### src/rtl/conv_line_buffer_pkg.sv
// Shared constants and helpers for the line buffer and the sliding-window stage
// that consumes its column output.
package conv_line_buffer_pkg;

  // One stage for the line buffer output register, one for the sliding-window register.
  localparam int WV_PIPE_DEPTH = 2;

  function automatic int cnt_width(input int n);
    return (n > 1) ? $clog2(n) : 1;
  endfunction

  // Element (n,k,j) position within a packed column vector, in units of samples.
  function automatic int col_index(input int n, input int k, input int j,
                                   input int kernel_height, input int depth);
    return n * (kernel_height * depth) + k * kernel_height + j;
  endfunction

endpackage

### src/rtl/conv_line_buffer_if.sv
// Pixel-in / column-out bundle of the line buffer.
// The proto_err signal exists only when LINEBUF_ERR_EN is defined.
interface conv_line_buffer_if #(
  parameter int DATA_WIDTH    = 16,
  parameter int DEPTH         = 3,
  parameter int KERNEL_HEIGHT = 3,
  parameter int NUM_FILTER    = 3
);
  localparam int PIX_W = DATA_WIDTH * DEPTH;
  localparam int COL_W = DATA_WIDTH * KERNEL_HEIGHT * DEPTH * NUM_FILTER;

  logic             in_valid;
  logic [PIX_W-1:0] in_data;
  logic [COL_W-1:0] col_out;
  logic             col_valid;
  logic             window_valid;
  logic             frame_done;
`ifdef LINEBUF_ERR_EN
  logic             proto_err;

  modport master (output in_valid, in_data,
                  input  col_out, col_valid, window_valid, frame_done, proto_err);
  modport slave  (input  in_valid, in_data,
                  output col_out, col_valid, window_valid, frame_done, proto_err);
`else
  modport master (output in_valid, in_data,
                  input  col_out, col_valid, window_valid, frame_done);
  modport slave  (input  in_valid, in_data,
                  output col_out, col_valid, window_valid, frame_done);
`endif
endinterface

### src/rtl/conv_line_buffer_line_mem.sv
// One image line of pixels: read-before-write RAM with a registered read port.
// Contents are never reset; only the read register is.
module conv_line_buffer_line_mem
  import conv_line_buffer_pkg::*;
#(
  parameter int WORDS = 32,
  parameter int WIDTH = 48,
  localparam int AW   = cnt_width(WORDS)
) (
  input  logic             clk,
  input  logic             reset,
  input  logic             en,
  input  logic             we,
  input  logic [AW-1:0]    addr,
  input  logic [WIDTH-1:0] wdata,
  output logic [WIDTH-1:0] rdata
);
  logic [WIDTH-1:0] mem [WORDS];
  logic [WIDTH-1:0] rdata_reg;

  always_ff @(posedge clk) begin
    if (en && we) mem[addr] <= wdata;
  end

  always_ff @(posedge clk) begin
    if (reset)   rdata_reg <= '0;
    else if (en) rdata_reg <= mem[addr];
  end

  assign rdata = rdata_reg;
endmodule

### src/rtl/conv_line_buffer.sv
// Line buffer feeding the sliding window: stores KERNEL_HEIGHT-1 lines and emits
// one vertical column per accepted beat. Optional check enabled by LINEBUF_ERR_EN.
module conv_line_buffer
  import conv_line_buffer_pkg::*;
#(
  parameter int KERNEL_WIDTH  = 3,
  parameter int KERNEL_HEIGHT = 3,
  parameter int DEPTH         = 3,
  parameter int NUM_FILTER    = 3,
  parameter int DATA_WIDTH    = 16,
  parameter int IMG_WIDTH     = 32,
  parameter int IMG_HEIGHT    = 32
) (
  input logic             clk,
  input logic             reset,
  conv_line_buffer_if.slave bus
);
  localparam int LINES = KERNEL_HEIGHT - 1;
  localparam int PIX_W = DATA_WIDTH * DEPTH;
  localparam int COL_W = cnt_width(IMG_WIDTH);
  localparam int ROW_W = cnt_width(IMG_HEIGHT);
  localparam int PTR_W = cnt_width(LINES);

  logic [COL_W-1:0]         col_cnt_reg;
  logic [ROW_W-1:0]         row_cnt_reg;
  logic [PTR_W-1:0]         ptr_reg;
  logic [PTR_W-1:0]         ptr_out_reg;
  logic [PIX_W-1:0]         cur_pix_reg;
  logic                     col_valid_reg;
  logic                     frame_done_reg;
  logic [WV_PIPE_DEPTH-1:0] wv_pipe_reg;

  logic accept, col_last, row_last, tag;
  logic [PIX_W-1:0] line_rd  [LINES];
  logic [PIX_W-1:0] pix_col  [KERNEL_HEIGHT];

  assign accept   = bus.in_valid;
  assign col_last = (col_cnt_reg == COL_W'(IMG_WIDTH - 1));
  assign row_last = (row_cnt_reg == ROW_W'(IMG_HEIGHT - 1));
  assign tag      = (row_cnt_reg >= ROW_W'(LINES)) && (col_cnt_reg >= COL_W'(KERNEL_WIDTH - 1));

  genvar gi, gk, gj;
  generate
    for (gi = 0; gi < LINES; gi++) begin : g_line
      logic [PTR_W:0] slot_sum;
      logic [PTR_W:0] slot;

      conv_line_buffer_line_mem #(.WORDS(IMG_WIDTH), .WIDTH(PIX_W)) u_mem (
        .clk   (clk),
        .reset (reset),
        .en    (accept),
        .we    (accept && (ptr_reg == PTR_W'(gi))),
        .addr  (col_cnt_reg),
        .wdata (bus.in_data),
        .rdata (line_rd[gi])
      );

      // Slot (ptr+j) mod LINES holds line row-LINES+j, so j=0 is the oldest line.
      assign slot_sum = {1'b0, ptr_out_reg} + (PTR_W+1)'(gi);
      assign slot     = (slot_sum >= (PTR_W+1)'(LINES)) ? slot_sum - (PTR_W+1)'(LINES) : slot_sum;
      assign pix_col[gi] = line_rd[slot[PTR_W-1:0]];
    end

    assign pix_col[LINES] = cur_pix_reg;

    for (gi = 0; gi < NUM_FILTER; gi++) begin : g_lane
      for (gk = 0; gk < DEPTH; gk++) begin : g_chan
        for (gj = 0; gj < KERNEL_HEIGHT; gj++) begin : g_row
          assign bus.col_out[col_index(gi, gk, gj, KERNEL_HEIGHT, DEPTH) * DATA_WIDTH +: DATA_WIDTH]
            = pix_col[gj][gk*DATA_WIDTH +: DATA_WIDTH];
        end
      end
    end
  endgenerate

  always_ff @(posedge clk) begin
    if (reset) begin
      col_cnt_reg    <= '0;
      row_cnt_reg    <= '0;
      ptr_reg        <= '0;
      ptr_out_reg    <= '0;
      cur_pix_reg    <= '0;
      col_valid_reg  <= 1'b0;
      frame_done_reg <= 1'b0;
      wv_pipe_reg    <= '0;
    end else begin
      col_valid_reg  <= accept;
      frame_done_reg <= accept && col_last && row_last;
      wv_pipe_reg    <= {wv_pipe_reg[WV_PIPE_DEPTH-2:0], accept && tag};
      if (accept) begin
        cur_pix_reg <= bus.in_data;
        ptr_out_reg <= ptr_reg;
        if (col_last) begin
          col_cnt_reg <= '0;
          if (row_last) begin
            row_cnt_reg <= '0;
            ptr_reg     <= '0;
          end else begin
            row_cnt_reg <= row_cnt_reg + 1'b1;
            ptr_reg     <= (ptr_reg == PTR_W'(LINES - 1)) ? '0 : ptr_reg + 1'b1;
          end
        end else begin
          col_cnt_reg <= col_cnt_reg + 1'b1;
        end
      end
    end
  end

  assign bus.col_valid  = col_valid_reg;
  assign bus.frame_done = frame_done_reg;

`ifdef LINEBUF_ERR_EN
  logic proto_err_reg;

  // Sticky: a gap inside a line desynchronises the downstream window for good.
  always_ff @(posedge clk) begin
    if (reset)                                  proto_err_reg <= 1'b0;
    else if (!accept && (col_cnt_reg != '0))    proto_err_reg <= 1'b1;
  end

  assign bus.proto_err    = proto_err_reg;
  assign bus.window_valid = wv_pipe_reg[WV_PIPE_DEPTH-1] && !proto_err_reg;
`else
  assign bus.window_valid = wv_pipe_reg[WV_PIPE_DEPTH-1];
`endif
endmodule

### src/flat_wrapper.sv
// flat-port wrapper written by rule: the top's interface ports become plain ports
module conv_line_buffer_flat import conv_line_buffer_pkg::*;
#(
  parameter int KERNEL_WIDTH  = 3,
  parameter int KERNEL_HEIGHT = 3,
  parameter int DEPTH         = 3,
  parameter int NUM_FILTER    = 3,
  parameter int DATA_WIDTH    = 16,
  parameter int IMG_WIDTH     = 32,
  parameter int IMG_HEIGHT    = 32
)
  (clk, reset, bus_in_valid, bus_in_data, bus_col_out, bus_col_valid, bus_window_valid, bus_frame_done);
  conv_line_buffer_if #(.DATA_WIDTH(DATA_WIDTH), .DEPTH(DEPTH), .KERNEL_HEIGHT(KERNEL_HEIGHT), .NUM_FILTER(NUM_FILTER)) bus_i ();
  input logic clk;
  input logic reset;
  input wire logic [$bits(bus_i.in_valid)-1:0] bus_in_valid;
  input wire logic [$bits(bus_i.in_data)-1:0] bus_in_data;
  output wire logic [$bits(bus_i.col_out)-1:0] bus_col_out;
  output wire logic [$bits(bus_i.col_valid)-1:0] bus_col_valid;
  output wire logic [$bits(bus_i.window_valid)-1:0] bus_window_valid;
  output wire logic [$bits(bus_i.frame_done)-1:0] bus_frame_done;
  assign bus_i.in_valid = bus_in_valid;
  assign bus_i.in_data = bus_in_data;
  assign bus_col_out = bus_i.col_out;
  assign bus_col_valid = bus_i.col_valid;
  assign bus_window_valid = bus_i.window_valid;
  assign bus_frame_done = bus_i.frame_done;
  conv_line_buffer #(.KERNEL_WIDTH(KERNEL_WIDTH), .KERNEL_HEIGHT(KERNEL_HEIGHT), .DEPTH(DEPTH), .NUM_FILTER(NUM_FILTER), .DATA_WIDTH(DATA_WIDTH), .IMG_WIDTH(IMG_WIDTH), .IMG_HEIGHT(IMG_HEIGHT)) u_core (.clk(clk), .reset(reset), .bus(bus_i));
endmodule
### config.mk
export PLATFORM = asap7
export DESIGN_NAME = conv_line_buffer_flat
export DESIGN_NICKNAME = d
export VERILOG_FILES = /design/src/rtl/conv_line_buffer_pkg.sv /design/src/rtl/conv_line_buffer_if.sv /design/src/rtl/conv_line_buffer_line_mem.sv /design/src/rtl/conv_line_buffer.sv /design/src/flat_wrapper.sv
export SDC_FILE = /design/constraint.sdc
export NUM_CORES = 2
export LEC_CHECK = 0
export ABC_AREA = 1
export BUFFER_PORTS_ARGS = -buffer_cell BUFx2_ASAP7_75t_R
export CAP_MARGIN = 20
export CORE_ASPECT_RATIO = 0.9
export CORE_UTILIZATION = 64
export CORNER = TC
export CTS_BUF_LIST = BUFx8_ASAP7_75t_R
export CTS_CLUSTER_SIZE = 14
export DETAILED_ROUTE_END_ITERATION = 12
export GPL_TIMING_DRIVEN = 0
export PLACE_DENSITY = 0.84
export RECOVER_POWER = 25
export SYNTH_ARGS = -nofsm -noshare
export SYNTH_HDL_FRONTEND = slang
export SYNTH_HIERARCHICAL = 1
export SYNTH_MINIMUM_KEEP_SIZE = 0
export SYNTH_SLANG_ARGS = --single-unit
export TNS_END_PERCENT = 10
### constraint.sdc
# times in ps, capacitances in fF
create_clock -name clk -period 370 [get_ports clk]
set_input_delay 74 -clock clk [delete_from_list [all_inputs] [get_ports clk]]
set_output_delay 74 -clock clk [all_outputs]
set_load 1 [all_outputs]
Word level (Yosys, flattened, before mapping) --
Memories as Yosys holds them, arrays and structs flattened. A register that Yosys moved wholly into a read port is not among the register bits. Cells that the tools add are included.
Storage, ports and cells: register bits 64, RAM bits 3072, output and inout port bits 435, logic and storage cells 52, memories kept 2
Cells by class: add/subtract/negate cells 6, magnitude comparators 6, equality and inequality tests 2, mux-type cells 16, bitwise operators 3, reductions and logical operators 9
Memories:
- u_core.g_line[0].u_mem.mem | depth 32, bits a word 48, rd ports 1, clocked after memory_dff 1, write ports 1, RTL line conv_line_buffer_line_mem.sv:18 | logic [WIDTH-1:0] mem [WORDS];
- u_core.g_line[1].u_mem.mem | depth 32, bits a word 48, rd ports 1, clocked after memory_dff 1, write ports 1, RTL line conv_line_buffer_line_mem.sv:18
Operators by type and width (number):
- $mux 48 | 6
- $add 5x1->5 const B | 2
- $eq 5x5->1 const B | 2
- $ge 5x2->1 const B | 2
- $mux 5 | 2
- $logic_and 1x1->1 | 8
- $mux 1 | 8
- $ge 2x2->1 const B | 3
- $not 1->2 | 2
- $add 1x1->2 const B | 1
- $ge 1x2->1 const B | 1
- $reduce_and 2->1 | 1
- $sub 1x1->1 const B | 2
- $add 1x1->1 const B | 1
- $not 1->1 | 1

Logic depth before layout (Yosys ltp) --
word-level depth 7, gate-level depth with buffers 11, gate-level depth less buffers 8

Cells and area by module --
Netlist, hierarchy kept.
Modules (own cells, without submodules):
- conv_line_buffer_line_mem (u_core.g_line[0].u_mem) | times used 1, cells an instance 9537, area each 1129.206 um2
- conv_line_buffer_line_mem (u_core.g_line[1].u_mem) | times used 1, cells an instance 9537, area each 1129.177 um2
- conv_line_buffer | times used 1, cells an instance 793, area each 78.047 um2

Worst setup path before layout --
OpenSTA, ideal clock, no wires.
kind input-to-reg, from input port bus_in_valid, to memory u_core.g_line[1].u_mem.mem[9][10], library setup time 19.9 ps, data arrival time 336.7 ps, required time 350.1 ps, path slack 13.5 ps, stages 10, cells stage by stage BUFx6f INVx1 BUFx2 NOR2x1 AND3x1 BUFx3 NAND2x1 BUFx2 BUFx3 AO21x1
Between the ends: word-level cells in the longest chain between the ends 4
Ends and longest elaborated chain:
- from (decl) | RTL line flat_wrapper.sv:16 | input wire logic [$bits(bus_i.in_valid)-1:0] bus_in_valid;
- $logic_and 1x1->1 | RTL line conv_line_buffer.sv:52 | .we (accept && (ptr_reg == PTR_W'(gi))),
- $logic_and 1x1->1 * | RTL line conv_line_buffer_line_mem.sv:22 | if (en && we) mem[addr] <= wdata;
- $mux 1 * | RTL line conv_line_buffer_line_mem.sv:22
- $mux 1 (not written as such) * | RTL line conv_line_buffer_line_mem.sv:22
- to (decl) | RTL line conv_line_buffer_line_mem.sv:18
Every way passes the cells marked *; elsewhere a longest branch is shown, timed or not.

Final worst setup path --
from input port bus_in_valid, to memory u_core.g_line[1].u_mem.mem[10][30]
The elaborated chain is that of the path after synthesis.

==> key figures <==
Timing
  – Clock Skews: 10.07 ps
  – Period utilisation layout: 140.9%
  – # setup viols final: 3,455
  – FMAX: 1.918 GHz
  – Slew headroom: 24.05%
  – Fin crit period: 521.5 ps
  – RSZ-0062 raised after global routing: yes
  – Final-report hold violation count: 0
  – Worst Max-Slew Pin Slew: 243.0 ps
  – Max Slew Vio Count: 0
  – Worst setup margin: -151.5 ps

Critical path
  – Startpoint types: input pin
  – Worst EP required: 493 ps
  – Crit path cell chain: BUFx2 > BUFx2 > INVx1 > BUFx2 > NOR2x1 > AND3x1 > BUFx3 > NAND2x1 > BUFx3 > BUFx2 > AO21x1
  – CP Class: in2reg
  – Worst Path Buf+Inv: 7
  – Crit Reg-Reg Endpoint: u_core/g_line[0].u_mem/rdata[43]
  – CP endpoint kind: flop
  – Reg2Reg Launch Point: u_core/col_cnt_reg[0]
  – R2r worst-path depth: 10
  – Crit path arrival time: 645 ps
  – R2R Setup Slk: -128 ps
  – CP peak stage delay: 63 ps
  – CP most frequent cell: BUFx2
  – Slowest cell on crit path: NAND2x1
  – Worst-path fanout max: 11
  – Top Family by Delay on Critical Path: buffers and inverters

Floorplanning
  – Die H: just under 60 um
  – Full die area: 3897 sq um
  – Io pins: 486
  – Initial Util: 64.17%
  – Die extent in x: 65.69 um
  – Rows: 212
  – CORE AREA: 3641 sq um

Layout
  – Area delta synth->final: 7.406%
  – Max reg flops: 3,072
  – Nets: 20,950
  – Final design utilization: 68.92%
  – ANT cells: 0
  – Fillcell total: 18,820
  – Proportion of layout cells with a drive suffix above 1: 15.93%

Routing
  – M3 wire length: 34.10 mm
  – DRC: 0
  – Final ANT Viol Nets: 0
  – DRT iter0 DRCs: slightly below 4,000
  – Detailed-route wire length per cell: 3.763 um
  – M2 wire length: 22.51 mm
  – DR vias: 188,300
  – M4 routed WL: 21.65 mm
  – Vias per cell: 8.630
  – Drt pass-1 iters: 8
  – Total wire length: 82.11 mm

Logic synthesis
  – Synthesized cell area: roughly 2300 sq um
  – Cells after Synth: approximately 20,000
  – Syn_nets: 19,920
  – Post-synthesis sequential element count: about 3,200
  – Syn avg cell area: 0.1176 sq um
  – Seq/Total Area, Yosys: 40.34%
  – Yosys warnings: 35
  – Distinct cell type count after synthesis: 32

Placed design
  – HPWL after DPL: approximately 60 mm
  – Port Buffers: 484
  – Final GP Congestion: 0.6782

Power
  – Pwr/cell area: 8722 nW/um^2
  – Pwr Total: ~22,000 uW
  – Leakage: 2.442 uW
  – Maximum ir drop on the vdd rail: 3.854 mV

Status
  – Failing checks: setup timing
  – Status: finished, violations left

GRT
  – GR Util All Layers: 24.08%
  – M4 Track Usage GR: ~17%
  – Largest net degree at the start of global routing: 13
  – GR M3 Demand/Resource: about 43%
  – Vias in the first global route: approximately 150k
  – Most used routing layer: M2
  – Global-route wire length before repair: 109.5 mm
  – M2 Use GR: 54.26%
  – GRT overflow: 0

Min path
  – HP Class: in2reg
  – Hold_sp: bus_in_data[36]
  – Hold EP: u_core/g_line[0].u_mem/mem[0][36]
  – Worst Hold Depth: 3

Clocking
  – H-tree Lvls: 5
  – CTS tree: built
  – Clk sinks: 3,232
  – Worst-Skew Late Latency: 145 ps
  – Reg clk slew, reported paths: about 15 ps
  – Root Buffer Master: BUFx8
  – Clock buffer depth: 4
  – TritonCTS buffer count: 374

Run
  – Max Cap Violations: 0
[worst register-to-register path, stage by stage (launching register included)]
cell and delay, ps:
DFFHQNx2 65, INVx1 65, INVx1 42, NOR2x2 27, BUFx6f 25, BUFx2 56
BUFx2 89, AOI22x1 40, AOI21x1 19, AOI211x1 27, AOI21x1 21
[routing by layer]
metal	share of wire [%]	vias up
M7	0.013	-
M3	42	23550
M4	26	2988
M2	27	98010
M1	-	63380
M5	4.0	397
M6	0.65	12
[worst max-delay path by stage]
| stage | from | end | slack, ps | cells after the start |
|---|---|---|---|---|
| after global placement | bus_in_valid | u_core/g_line[1].u_mem/mem[21][7] | -227 | 11 |
| after floorplan | bus_in_valid | u_core/g_line[1].u_mem/mem[9][10] | 13 | 10 |
| final | bus_in_valid | u_core/g_line[1].u_mem/mem[10][30] | -152 | 11 |
| after detailed placement | bus_in_valid | u_core/g_line[1].u_mem/mem[21][8] | -229 | 11 |
| after global routing | u_core/ptr_out_reg | bus_col_out[307] | -143 | 8 |
| after CTS | u_core/ptr_out_reg | bus_col_out[359] | -141 | 7 |
[cell families (layout without fill, tap and decap cells)]
family          count (synthesis)  after routing  share of synthesized area (%)
flops                        3232           3232                          40.34
compound gates               5769           5769                          25.63
xor+xnor                        4              4                        0.02808
buf+inv                      5144           6462                          12.20
simple gates                 5718           5718                          21.81
[stage by stage]
stage | setup TNS [ps] | instances | hold WS [ps] | instance area, sq um | setup slack [ps]
after global routing | -246382 | 21820 | 7.006 | 2509 | -143.0
after floorplan | 0 | 19870 | 48.33 | 2336 | 13.48
after CTS | -203685 | 21790 | 0.01704 | 2501 | -141.3
after global placement | -499445 | 20990 | 48.71 | 2390 | -226.6
after detailed placement | -505652 | 20990 | 49.21 | 2390 | -228.8
final | -295284 | 21820 | 17.50 | 2509 | -151.5
[placed cells by master, fill, tap and decap left out, drive strengths merged, types with 2 or more instances in the layout]
cell type,n
AOI211,97
OR4,2
DFFHQN,3232
OA21,130
NAND2,2301
OAI21,488
BUF,2967
NAND3,13
AND2,98
AO21,3230
AOI22,564
NOR3,91
AND3,29
NOR2,3149
INV,3495
AOI21,1259
XOR2,4
OR2,34
[cells in the mapped netlist]
master	number	area [sq um]
NAND3x1	13	2.085
AOI22x1	564	82.23
INVx1	3313	144.9
BUFx5	22	2.566
NOR3x1	91	14.59
XOR2x2	3	0.4811
BUFx4	20	2.041
INVx2	4	0.2333
XOR2x1	1	0.1750
BUFx6f	16	2.333
BUFx4f	6	0.6998
OAI21x1	488	56.92
NOR2x1	3142	274.9
INVx3	2	0.1458
AOI211x1	97	16.97
BUFx2	1512	110.2
AO21x1	3230	282.6
AND4x1	1	0.1021
OR4x1	2	0.2041
AND3x1	29	2.537
NAND2x1	2282	199.6
OA211x2	1	0.1166
DFFHQNx1	3232	942.5
AOI21x1	1259	146.8
OA21x2	130	13.27
INVx4	1	0.08748
OR2x2	34	2.974
NAND2x2	19	2.770
AND2x2	96	8.398
AND2x4	2	0.2916
BUFx3	248	21.70
NOR2x2	7	1.021
[timing repair]
item | in CTS | in global routing
pin swaps | 21 | 16
endpoints found under the hold margin | 238 | 0
endpoints found under the setup margin | 3469 | 3469
resized for setup | 176 | 229
setup buffers | 13 | 36
gates cloned | 4 | 2
hold buffers | 123 | 0
[cell type report]
cell class	count	area, sq um	area share [%]
Inverter	3320	145.7	5.804
Sequential cell	3232	942.5	37.56
Buffer	1823	144.9	5.773
Clock buffer	485	84.86	3.381
Timing Repair Buffer	659	52.75	2.102
Multi-Input combinational cell	11490	1112	44.30
Clock inverter	175	8.602	0.3428
Tap cell	638	18.60	0.7414
[report_power, final]
part / leakage (uW) / switching [uW] / internal, uW
Sequential: 0.710 / 108 / 10800
Combinational: 1.61 / 1810 / 816
Clock: 0.122 / 3830 / 4510
Total: 2.44 / 5750 / 16100
Power figures use the tool's default switching activity.
